### src/rtl/sipo_pkg.sv
// +----------------------------------------------------------------------------+
// | sipo_pkg                                                                   |
// | Shared types, frame length selection and counter sizing for the SIPO stage |
// | Build option: SIPO_PARITY_EN appends one even-parity bit to every frame.   |
// | Revision: 1.0                                                              |
// +----------------------------------------------------------------------------+
`default_nettype none

package sipo_pkg;

`ifdef SIPO_PARITY_EN
  typedef enum logic [1:0] {
    IDLE   = 2'd0,
    SHIFT  = 2'd1,
    PARITY = 2'd2
  } sipo_state_t;

  localparam int FRAME_EXTRA = 1;
`else
  typedef enum logic [1:0] {
    IDLE  = 2'd0,
    SHIFT = 2'd1
  } sipo_state_t;

  localparam int FRAME_EXTRA = 0;
`endif

  // Number of serial bits in one frame for a given data width.
  function automatic int frame_len(input int width);
    return width + FRAME_EXTRA;
  endfunction

  function automatic int cnt_w(input int width);
    return $clog2(width + 1);
  endfunction

endpackage

`default_nettype wire

### src/rtl/sipo_out_stage.sv
// +----------------------------------------------------------------------------+
// | sipo_out_stage                                                             |
// | Output holding register with valid/ready handshake and overrun pulse.      |
// | Revision: 1.0                                                              |
// +----------------------------------------------------------------------------+
`default_nettype none

module sipo_out_stage #(
  parameter int WIDTH = 4
) (
  input  logic             clk,
  input  logic             rst,
  input  logic             load,
  input  logic [WIDTH-1:0] load_data,
  input  logic             load_perr,
  input  logic             out_ready,
  output logic [WIDTH-1:0] parallel_out,
  output logic             out_valid,
  output logic             overrun,
  output logic             parity_err
);

  logic [WIDTH-1:0] r_data;
  logic             r_valid;
  logic             r_over;
  logic             r_perr;

  always_ff @(posedge clk or negedge rst) begin
    if (!rst) begin
      r_data  <= '0;
      r_valid <= 1'b0;
      r_over  <= 1'b0;
      r_perr  <= 1'b0;
    end else begin
      r_over <= 1'b0;
      if (load) begin
        // A consume on the same edge frees the register, so no bubble.
        if (!r_valid || out_ready) begin
          r_data  <= load_data;
          r_perr  <= load_perr;
          r_valid <= 1'b1;
        end else begin
          r_over <= 1'b1;
        end
      end else if (r_valid && out_ready) begin
        r_valid <= 1'b0;
      end
    end
  end

  assign parallel_out = r_data;
  assign out_valid    = r_valid;
  assign overrun      = r_over;
  assign parity_err   = r_perr;

endmodule

`default_nettype wire

### src/rtl/sipo_deserializer.sv
// +----------------------------------------------------------------------------+
// | sipo_deserializer                                                          |
// | Serial-in/parallel-out receiver: FSM, bit counter and shift register.      |
// | Build option: SIPO_PARITY_EN adds a trailing even-parity bit per frame.    |
// | Revision: 1.0                                                              |
// +----------------------------------------------------------------------------+
`default_nettype none

module sipo_deserializer
  import sipo_pkg::*;
#(
  parameter int WIDTH     = 4,
  parameter bit LSB_FIRST = 1'b1
) (
  input  logic             clk,
  input  logic             rst,
  input  logic             serial_in,
  input  logic             serial_valid,
  input  logic             sync,
  output logic [WIDTH-1:0] parallel_out,
  output logic             out_valid,
  input  logic             out_ready,
  output logic             overrun,
  output logic             parity_err
);

  localparam int              c_FRAME     = frame_len(WIDTH);
  localparam int              c_CW        = cnt_w(WIDTH);
  localparam logic [c_CW-1:0] c_LAST      = c_CW'(c_FRAME - 1);
  localparam logic [c_CW-1:0] c_DATA_LAST = c_CW'(WIDTH - 1);

  sipo_state_t      r_state;
  sipo_state_t      w_state_nxt;
  logic [c_CW-1:0]  r_cnt;
  logic [c_CW-1:0]  w_cnt_nxt;
  logic [c_CW-1:0]  w_pos;
  logic [WIDTH-1:0] r_sr;
  logic [WIDTH-1:0] w_sr_base;
  logic [WIDTH-1:0] w_shifted;
  logic [WIDTH-1:0] w_word;
  logic             w_perr;
  logic             w_data_bit;
  logic             w_complete;

  // A sync bit restarts the frame: it sits at position 0 on an empty register.
  assign w_pos      = sync ? '0 : r_cnt;
  assign w_sr_base  = sync ? '0 : r_sr;
  assign w_complete = serial_valid && (w_pos == c_LAST);

  if (LSB_FIRST) begin : g_lsb_first
    assign w_shifted = {serial_in, w_sr_base[WIDTH-1:1]};
  end else begin : g_msb_first
    assign w_shifted = {w_sr_base[WIDTH-2:0], serial_in};
  end

`ifdef SIPO_PARITY_EN
  assign w_data_bit = (w_pos != c_LAST);
  assign w_word     = r_sr;
  assign w_perr     = ^{r_sr, serial_in};
`else
  assign w_data_bit = 1'b1;
  assign w_word     = w_shifted;
  assign w_perr     = 1'b0;
`endif

  always_comb begin
    w_cnt_nxt = r_cnt;
    if (serial_valid) begin
      w_cnt_nxt = w_complete ? '0 : w_pos + 1'b1;
    end
  end

  always_comb begin
    w_state_nxt = r_state;
    case (r_state)
      IDLE: begin
        if (serial_valid) w_state_nxt = SHIFT;
      end
      SHIFT: begin
        if (serial_valid && (w_pos == c_DATA_LAST)) begin
`ifdef SIPO_PARITY_EN
          w_state_nxt = PARITY;
`else
          w_state_nxt = IDLE;
`endif
        end
      end
`ifdef SIPO_PARITY_EN
      PARITY: begin
        if (serial_valid) w_state_nxt = sync ? SHIFT : IDLE;
      end
`endif
      default: w_state_nxt = IDLE;
    endcase
  end

  always_ff @(posedge clk or negedge rst) begin
    if (!rst) begin
      r_state <= IDLE;
      r_cnt   <= '0;
      r_sr    <= '0;
    end else begin
      r_state <= w_state_nxt;
      r_cnt   <= w_cnt_nxt;
      if (serial_valid && w_data_bit) begin
        r_sr <= w_shifted;
      end
    end
  end

  sipo_out_stage #(
    .WIDTH (WIDTH)
  ) u_out_stage (
    .clk          (clk),
    .rst          (rst),
    .load         (w_complete),
    .load_data    (w_word),
    .load_perr    (w_perr),
    .out_ready    (out_ready),
    .parallel_out (parallel_out),
    .out_valid    (out_valid),
    .overrun      (overrun),
    .parity_err   (parity_err)
  );

endmodule

`default_nettype wire

### config.mk
export PLATFORM = asap7
export DESIGN_NAME = sipo_deserializer
export DESIGN_NICKNAME = d
export VERILOG_FILES = /design/src/rtl/sipo_pkg.sv /design/src/rtl/sipo_out_stage.sv /design/src/rtl/sipo_deserializer.sv
export SDC_FILE = /design/constraint.sdc
export NUM_CORES = 1
export LEC_CHECK = 0
export BUFFER_PORTS_ARGS = -buffer_cell BUFx2_ASAP7_75t_R
export CORE_MARGIN = 1
export CORE_UTILIZATION = 51
export CORNER = TC
export CTS_BUF_LIST = BUFx8_ASAP7_75t_R
export DETAILED_ROUTE_END_ITERATION = 12
export GPL_TIMING_DRIVEN = 0
export PLACE_DENSITY_LB_ADDON = 0.2
export SLEW_MARGIN = 25
export SYNTH_ARGS = -nofsm -noshare
export SYNTH_HDL_FRONTEND = slang
export SYNTH_HIERARCHICAL = 1
export SYNTH_MINIMUM_KEEP_SIZE = 0
export SYNTH_SLANG_ARGS = --single-unit
### constraint.sdc
# times in ps, capacitances in fF
create_clock -name clk -period 210 [get_ports clk]
set_input_delay 10.5 -clock clk [delete_from_list [all_inputs] [get_ports clk]]
set_output_delay 10.5 -clock clk [all_outputs]
set_load 2 [all_outputs]
==> out/qor.yml, run 1 <==
detailed_routing:
  dr.pass1.iters: 2
  drt_iter0_markers: 9
  final_antenna_net_count: 0
  drt-total-wl_um: 138
  via_count: 592
  wire_per_inst_um: 1.15
  avgViaCountPerCell: 4.93
  drt_drc_violations_left: 0
finish:
  drive_above_1_share: 0.400
  finalNetCount: 97
  n_antenna_cell: 0
  most-common-layout-cells: "15 x BUFx2, 13 x DFFASRHQNx1, 13 x TIEHIx1, 12 x INVx1, 7 x NOR2x1"
  final_common_cell: "BUFx2"
  area_growth_pct: 35.6
synthesis:
  yosysWarnings: 33
  synth_area_per_cell_sq_um: 0.150
  syn_inst: 60
  yosysSeqAreaShare: 0.549
  synth_cell_types: 16
  netlist_area_sq_um: 8.98
  synthTopCellsByArea: "DFFASRHQNx1 55%, OA211x2 7.8%, NOR2x1 6.8%, AO21x2 5.7%, INVx1 5.4%"
  yosys_register_bits: 13
  yosys.area.top_type: "DFFASRHQNx1"
  synth_top_area_share: 0.549
worst_hold_path:
  min_from: "serial_valid"
  whs_path_depth: 3
  hold_end: "r_cnt[2]"
  hold_class: "in -> reg"
setup_path:
  startpoint_type: "flop"
  reg2reg_depth: 4
  crit_fanout: 8
  critPathSlowestCell: "DFFASRHQNx1"
  critPathBufInv: 1
  rr_endpoint: "u_out_stage/parallel_out[3]"
  r2r-start: "r_cnt[1]"
  arrival_ps: 227
  cpPeakStageDelay_ps: 64
  path_cells: "INVx1, AND5x2, OA211x2, AO21x2"
  crit_required_ps: 236
  critPathTopFamily: "flip-flops"
  r2r_slack_ps: 9
  cp-end-kind: "flop"
  critical_path_class: "reg -> reg"
die:
  fp.dieW_um: 6.20
  boundaryPins: 13
  die-area_sq_um: 38.4
  start_util: 0.533
  num_rows: 15
  die_height_um: 6.20
  core_sq_um: 16.8
grt:
  overflow: 0
  grt_pass1_vias: 559
  grt_max_degree: 14
  grt_use_total: 0.0526
  grt_pass1_wl_um: 225
pwr:
  p_leak_uw: 0.00826
  ir_drop_uv: 5730
  finalPower_uw: 226
  power_density_nw_per_um2: 18600
place:
  gp_congestion: 0.462
  hpwl_um: 103
  io_buffers: 11
clocking:
  htree_levels: 1
  cts_made_buffers: 3
  tritoncts: "done"
  insertion_delay_ps: 43
  clk_pin_slew_worst_paths_ps: 12
  ctsRootBufferMaster: "BUFx8"
  cts.path.max_buffers: 2
  cts_sinks: 13
  cts_setup_buffers: 0
timing:
  min_period_ps: 201
  finClkSkew_ps: 1.05
  period_share: 0.959
  setup_tns_ps: 0
  slew_headroom: 0.828
  rsz0062_at_grt: "false"
  hold_viol_final: 0
  tightest_slew_ps: 55.2
  final-setup-viol-count: 0
  drv_slew: 0
  fmaxAchievable_ghz: 4.97
run:
  maxCapViolations: 0
outcome:
  status: "completed"
==> final cells by class <==
cell class                      count  area (sq um)
Clock inverter                      1        0.0437
Tie cell                           14         0.612
Fill cell                          92          4.67
Sequential cell                    13          4.93
Timing Repair Buffer               15          1.09
Inverter                           11         0.481
Tap cell                           30         0.875
Clock buffer                        3         0.525
Multi-Input combinational cell     30          3.18
Buffer                              3         0.437
==> registers in the layout (all words and copies together) (netlist names) <==
register and cells:
u_out_stage/parallel_out 4, u_out_stage/out_valid 1, u_out_stage/parity_err 1, r_cnt 3, r_sr 3, u_out_stage/overrun 1
==> cells in the mapped netlist, drive strengths merged <==
cell type and count:
OA21 1, AND5 1, AOI21 2, OA211 6, INV 11, BUF 3, OR2 1, AND2 1
OAI21 1, OR3 1, TIEHI 2, DFFASRHQN 13, NOR2 7, AO21 9, TIELO 1
==> worst max-delay path by stage <==
stage / startpoint / endpoint / slack, ps / cells after the start
2_1_floorplan: r_cnt[1] / u_out_stage/parallel_out[0] / 10 / 4
3_3_place_gp: r_cnt[1] / u_out_stage/parallel_out[1] / 0.9 / 4
3_5_place_dp: r_cnt[1] / u_out_stage/parallel_out[3] / 0.2 / 4
4_1_cts: r_cnt[1] / u_out_stage/parallel_out[3] / 8 / 4
5_1_grt: r_cnt[1] / u_out_stage/parallel_out[3] / 3 / 4
6_report: r_cnt[1] / u_out_stage/parallel_out[3] / 9 / 4
==> cells by family (layout without fill, tap and decap cells) <==
kind of cell           Yosys count  count (layout)  share of synthesized area
AO/OA/AOI/OAI                   19              19                      0.224
buffers and inverters           14              33                      0.102
flip-flops                      13              13                      0.549
other                            3              14                     0.0146
AND/OR/NAND/NOR                 11              11                      0.110
==> per-layer routing <==
metal	GRT usage	routed length [um]	share of wire	vias to the layer above
M1	-	-	-	237
M2	0.0913	45	0.33	313
M3	0.106	72	0.52	31
M4	0.0258	12	0.087	11
M5	0.0372	7	0.051	0
M6	0	0	0	0
M7	0	0	0	-
==> stage by stage <==
stage	hold WS, ps	utilization	instance area [sq um]	worst slack [ps]	std cells
5_1_grt	0.970	0.723	12.2	3.06	120
6_report	1.69	0.723	12.2	8.63	120
3_3_place_gp	16.5	0.661	11.1	0.902	112
2_1_floorplan	-10.7	-	9.46	9.58	71
4_1_cts	0.733	0.723	12.2	8.42	120
3_5_place_dp	16.6	0.661	11.1	0.218	112
==> timing repair <==
item / 4_1_cts / 5_1_grt
hold endpoints to repair: 17 / 0
endpoints found under the setup margin: 4 / 0
hold buffers: 4 / 0
resized for setup: 1 / 0
==> worst min-delay path, cell delays in order <==
cell and delay, ps:
BUFx2 16, BUFx6f 19, AOI21x1 11
==> where the power goes <==
group / internal, uW / total [uW] / switching, uW
Sequential: 77.5 / 84.3 / 6.79
Combinational: 33.8 / 68.6 / 34.7
Clock: 49.2 / 73.5 / 24.3
Total: 160 / 226 / 65.8
No activity file was read; power rests on OpenSTA's default activity.
==> run 2, diff against run 1 <==
--- a/config.mk
+++ b/config.mk
@@ -5,9 +5,10 @@
 export SDC_FILE = /design/constraint.sdc
 export NUM_CORES = 1
 export LEC_CHECK = 0
+export ABC_CLOCK_PERIOD_IN_PS = 210
 export BUFFER_PORTS_ARGS = -buffer_cell BUFx2_ASAP7_75t_R
 export CORE_MARGIN = 1
-export CORE_UTILIZATION = 51
+export CORE_UTILIZATION = 50
 export CORNER = TC
 export CTS_BUF_LIST = BUFx8_ASAP7_75t_R
 export DETAILED_ROUTE_END_ITERATION = 12
==> run 2 against run 1 <==
  * Clock skew increased by 0.15 ps
  * Largest cell class unchanged
  * Routed wire length shrank 3.6%
  * Sequential share of layout area about the same
  * Critical path type unchanged
  * Sequential power about the same
  * Utilization decreased by 0.84 points
  * Critical path depth is the same
  * Largest power group unchanged
  * Clock power increased by 2.7%
  * Critical endpoint is now u_out_stage/parallel_out[0]
==> out/qor.yml, run 2 (synthesis gave the netlist of run 1 again) <==
outcome:
  status: "completed"
worst_hold_path:
  hold_class: "in -> async"
die:
  num_rows: 15
  core_sq_um: 17.1
  die_height_um: 6.24
  start_util: 0.526
  boundaryPins: 13
  fp.dieW_um: 6.24
  die-area_sq_um: 38.9
finish:
  n_antenna_cell: 0
  stdcell_area_sq_um: 12.2
  multi_input_area_sq_um: 3.18
  fin_util: 0.715
  final_common_cell: "BUFx2"
  fin_cells: 120
  area_growth_pct: 35.7
  most-common-layout-cells: "15 x BUFx2, 13 x DFFASRHQNx1, 13 x TIEHIx1, 11 x INVx1, 7 x NOR2x1"
  drive_above_1_share: 0.411
  seq_area_sq_um: 4.93
  finalNetCount: 97
  largest_reg_flops: 4
  n_fill_cell: 98
timing:
  fmaxAchievable_ghz: 4.93
  hold_viol_final: 0
  rsz0062_at_grt: "false"
  finClkSkew_ps: 1.21
  period_share: 0.966
  min_period_ps: 203
  drv_slew: 0
  slew_headroom: 0.830
  final-setup-viol-count: 0
  tightest_slew_ps: 54.3
  setup_tns_ps: 0
clocking:
  cts_setup_buffers: 0
  htree_levels: 1
  insertion_delay_ps: 43
  clk_pin_slew_worst_paths_ps: 12
  ctsRootBufferMaster: "BUFx8"
  cts.path.max_buffers: 2
  tritoncts: "done"
  cts_made_buffers: 3
  cts_sinks: 13
detailed_routing:
  avgViaCountPerCell: 4.86
  drt-total-wl_um: 133
  wire_per_inst_um: 1.11
  dr.pass1.iters: 3
  drt_iter0_markers: 15
  final_antenna_net_count: 0
  via_count: 583
  drt_drc_violations_left: 0
setup_path:
  arrival_ps: 229
  reg2reg_depth: 4
  crit_start: "r_cnt[1]"
  startpoint_type: "flop"
  cp-end-kind: "flop"
  crit_required_ps: 236
  r2r_slack_ps: 7
  r2r-start: "r_cnt[1]"
  critical_path_class: "reg -> reg"
  rr_endpoint: "u_out_stage/parallel_out[0]"
  crit_fanout: 8
run:
  maxCapViolations: 0
grt:
  overflow: 0
  grt_use_total: 0.0512
  grt_pass1_vias: 594
  grt_max_degree: 14
  grt_pass1_wl_um: 228
place:
  gp_congestion: 0.464
  placed_area_sq_um: 11.1
  placed_cells: 112
  io_buffers: 11
  hpwl_um: 101
pwr:
  ir_drop_uv: 6180
  p_leak_uw: 0.00829
  finalPower_uw: 229
  power_density_nw_per_um2: 18800
[run 2: cell types whose count changed in the layout (fill, tap and decap cells not counted)]
cell	previous run	this run
INVx2	0	1
INVx1	12	11
[run 2: metrics by stage]
stage	setup WS, ps	hold WS (ps)
final	7.07	0.526
after global routing	3.00	1.27
after CTS	8.38	1.07
after detailed placement	0.928	16.7
after global placement	1.40	16.4
after floorplan	9.58	-10.7
[run 2: metal layers]
metal / wire, um / vias up / track usage
M1: - / 237 / -
M2: 48 / 314 / 0.0880
M3: 64 / 23 / 0.104
M4: 11 / 9 / 0.0301
M5: 8 / 0 / 0.0309
M6: 0 / 0 / 0
M7: 0 / - / 0
[run 2: report_power, final]
part	switching (uW)	internal, uW
clock network	26.0	49.6
registers	6.71	77.5
logic	35.0	33.8
[run 2: final cells by class]
| type | instances | share of cell area |
|---|---|---|
| Sequential cell | 13 | 0.404 |
| Multi-Input combinational cell | 30 | 0.261 |
| Timing Repair Buffer | 15 | 0.0897 |
| Tap cell | 30 | 0.0718 |
| Tie cell | 14 | 0.0502 |
| Clock buffer | 3 | 0.0431 |
| Inverter | 11 | 0.0395 |
| Buffer | 3 | 0.0359 |
| Clock inverter | 1 | 0.00478 |
[run 2: critical path, stage by stage, from the launching register on]
cell and delay [ps]:
DFFASRHQNx1 64, INVx1 23, AND5x2 51, OA211x2 31, AO21x2 16
[run 2: worst max path at each step]
stage / endpoint / slack (ps)
global route: u_out_stage/parallel_out[2] / 3
finish: u_out_stage/parallel_out[0] / 7
detailed placement: u_out_stage/parallel_out[0] / 0.9
CTS: u_out_stage/parallel_out[0] / 8
global placement: u_out_stage/parallel_out[1] / 1
floorplan: u_out_stage/parallel_out[0] / 10
[run 2: repair_timing]
item / CTS / global route
endpoints found under the hold margin: 18 / 0
hold buffers: 4 / 0
resized for setup: 1 / 0
endpoints found under the setup margin: 4 / 0
==> run 3, diff against run 2 <==
--- a/config.mk
+++ b/config.mk
@@ -13,7 +13,8 @@
 export CTS_BUF_LIST = BUFx8_ASAP7_75t_R
 export DETAILED_ROUTE_END_ITERATION = 12
 export GPL_TIMING_DRIVEN = 0
-export PLACE_DENSITY_LB_ADDON = 0.2
+export PLACE_DENSITY = 0.75
+export SKIP_LAST_GASP = 1
 export SLEW_MARGIN = 25
 export SYNTH_ARGS = -nofsm -noshare
 export SYNTH_HDL_FRONTEND = slang
==> run 3 against run 2 <==
  * Register-to-register slack worse by 3 ps
  * First-iteration DRC count is 33% lower
  * Sequential cell count did not move
  * Via count is 5.5% higher
  * Clock power down 2%
  * Total power decreased by 0.15%
  * Sequential power about the same
  * Utilization is 0.086 points lower
  * Global-route usage grew 0.12 points
  * Clock skew up 0.27 ps
  * Critical endpoint is now u_out_stage/parallel_out[2]
  * Largest cell class unchanged
  * Largest power group unchanged
  * Highest routed layer unchanged
==> out/qor.yml, run 3 (synthesis gave the netlist of run 1 again) <==
timing:
  final-setup-viol-count: 0
  drv_slew: 0
  slew_headroom: 0.829
  finClkSkew_ps: 1.48
  min_period_ps: 206
  hold_slack_ps: 1.46
  setup_ws_ps: 4.45
  hold_viol_final: 0
  fmaxAchievable_ghz: 4.86
  rsz0062_at_grt: "false"
  period_share: 0.979
  tightest_slew_ps: 54.6
finish:
  drive_above_1_share: 0.400
  most-common-layout-cells: "15 x BUFx2, 13 x DFFASRHQNx1, 13 x TIEHIx1, 12 x INVx1, 7 x NOR2x1"
  area_growth_pct: 35.6
  largest_reg_flops: 4
  n_antenna_cell: 0
  finalNetCount: 97
  n_fill_cell: 100
  stdcell_area_sq_um: 12.2
  final_common_cell: "BUFx2"
grt:
  grt_pass1_wl_um: 238
  grt_max_degree: 14
  overflow: 0
  grt_pass1_vias: 572
  grt_use_total: 0.0524
detailed_routing:
  drt_iter0_markers: 10
  dr.pass1.iters: 2
  drt-total-wl_um: 141
  dr_wl_m4_um: 8
  drt_drc_violations_left: 0
  routed-wl-m3_um: 68
  via_count: 615
  wire_per_inst_um: 1.18
  avgViaCountPerCell: 5.13
  m2Wirelength_um: 55
  final_antenna_net_count: 0
place:
  gp_congestion: 0.492
  hpwl_um: 100
  placed_area_sq_um: 11.1
  place_ws_ps: -2.78
  io_buffers: 11
pwr:
  p_seq_frac: 0.369
  power_density_nw_per_um2: 18700
  p_sw_frac: 0.297
  power.switching_uw: 67.7
  ir_drop_uv: 6880
  p_comb_frac: 0.307
  clockPowerShare: 0.324
  p_leak_uw: 0.00826
  p_int_uw: 160
die:
  boundaryPins: 13
  start_util: 0.526
  core_sq_um: 17.1
  die-area_sq_um: 38.9
  die_height_um: 6.24
  num_rows: 15
  fp.dieW_um: 6.24
setup_path:
  crit_required_ps: 236
  crit_fanout: 8
  startpoint_type: "flop"
  cp-end-kind: "flop"
  critPathSlowestCell: "DFFASRHQNx1"
  arrival_ps: 232
  path_cells: "INVx1, AND5x2, OA211x2, AO21x2"
  cpPeakStageDelay_ps: 64
  critical_path_class: "reg -> reg"
run:
  maxCapViolations: 0
clocking:
  cts_sinks: 13
  clk_pin_slew_worst_paths_ps: 13
  ctsRootBufferMaster: "BUFx8"
  htree_levels: 1
  cts_made_buffers: 3
  insertion_delay_ps: 43
  tritoncts: "done"
  cts.path.max_buffers: 2
outcome:
  status: "completed"
worst_hold_path:
  hold_class: "in -> async"
-- run 3: final cells by class --
cell class	instances	area, sq um	share of cell area
buffer	3	0.437	0.0359
clock inverter	1	0.0437	0.00359
inverter	11	0.481	0.0395
timing repair buffer	15	1.09	0.0898
multi-input combinational	30	3.18	0.261
tie	14	0.612	0.0503
sequential	13	4.93	0.405
tap	30	0.875	0.0719
clock buffer	3	0.525	0.0431
-- run 3: layer usage --
metal,vias up,share of wire,global-route usage
M4,10,0.057,0.0197
M7,-,0,0
M6,0,0,0
M3,33,0.48,0.0982
M1,237,-,-
M2,335,0.39,0.110
M5,0,0.057,0.0309
-- run 3: path summary, 6_finish.rpt --
path                              start                          end  slack (ps)  cells past startpoint
setup / recovery               r_cnt[1]  u_out_stage/parallel_out[2]           4                      4
hold / removal                      rst          u_out_stage/overrun           1                      3
setup reg to reg               r_cnt[1]  u_out_stage/parallel_out[2]           4                      4
hold reg to reg                r_cnt[2]                     r_cnt[2]          59                      1
max in group asynchronous           rst                     r_cnt[1]         194                      3
min in group clk           serial_valid                     r_cnt[2]           2                      3
-- run 3: power by group through the flow --
stage	clock network [uW]	registers [uW]	logic, uW
after CTS	74.2	84.2	70.0
after global routing	76.5	84.8	73.4
final	74.0	84.2	70.0
after global placement	0	85.3	66.0
after floorplan	0	84.7	48.2
after detailed placement	0	85.3	67.1
-- run 3: stage by stage --
stage	instances	util	setup TNS (ps)	total power [uW]
floorplan	71	-	0	133
global placement	112	0.653	-5.38	151
detailed placement	112	0.653	-11.6	152
CTS	120	0.714	0	228
global route	120	0.714	0	235
finish	120	0.714	0	228
-- run 3: what timing repair did --
| item | in CTS | in global routing |
|---|---|---|
| setup buffers | 0 | 0 |
| endpoints found under the hold margin | 18 | 0 |
| endpoints found under the setup margin | 5 | 0 |
| hold buffers | 4 | 0 |
| resized for setup | 1 | 0 |
-- run 3: worst max-delay path: cells and delay by family (launching register included) --
family | cells | cell delay (ps)
AOI/OAI and AO/OA | 2 | 48
buffers and inverters | 1 | 24
and+or+nand+nor | 1 | 52
DFF | 1 | 64
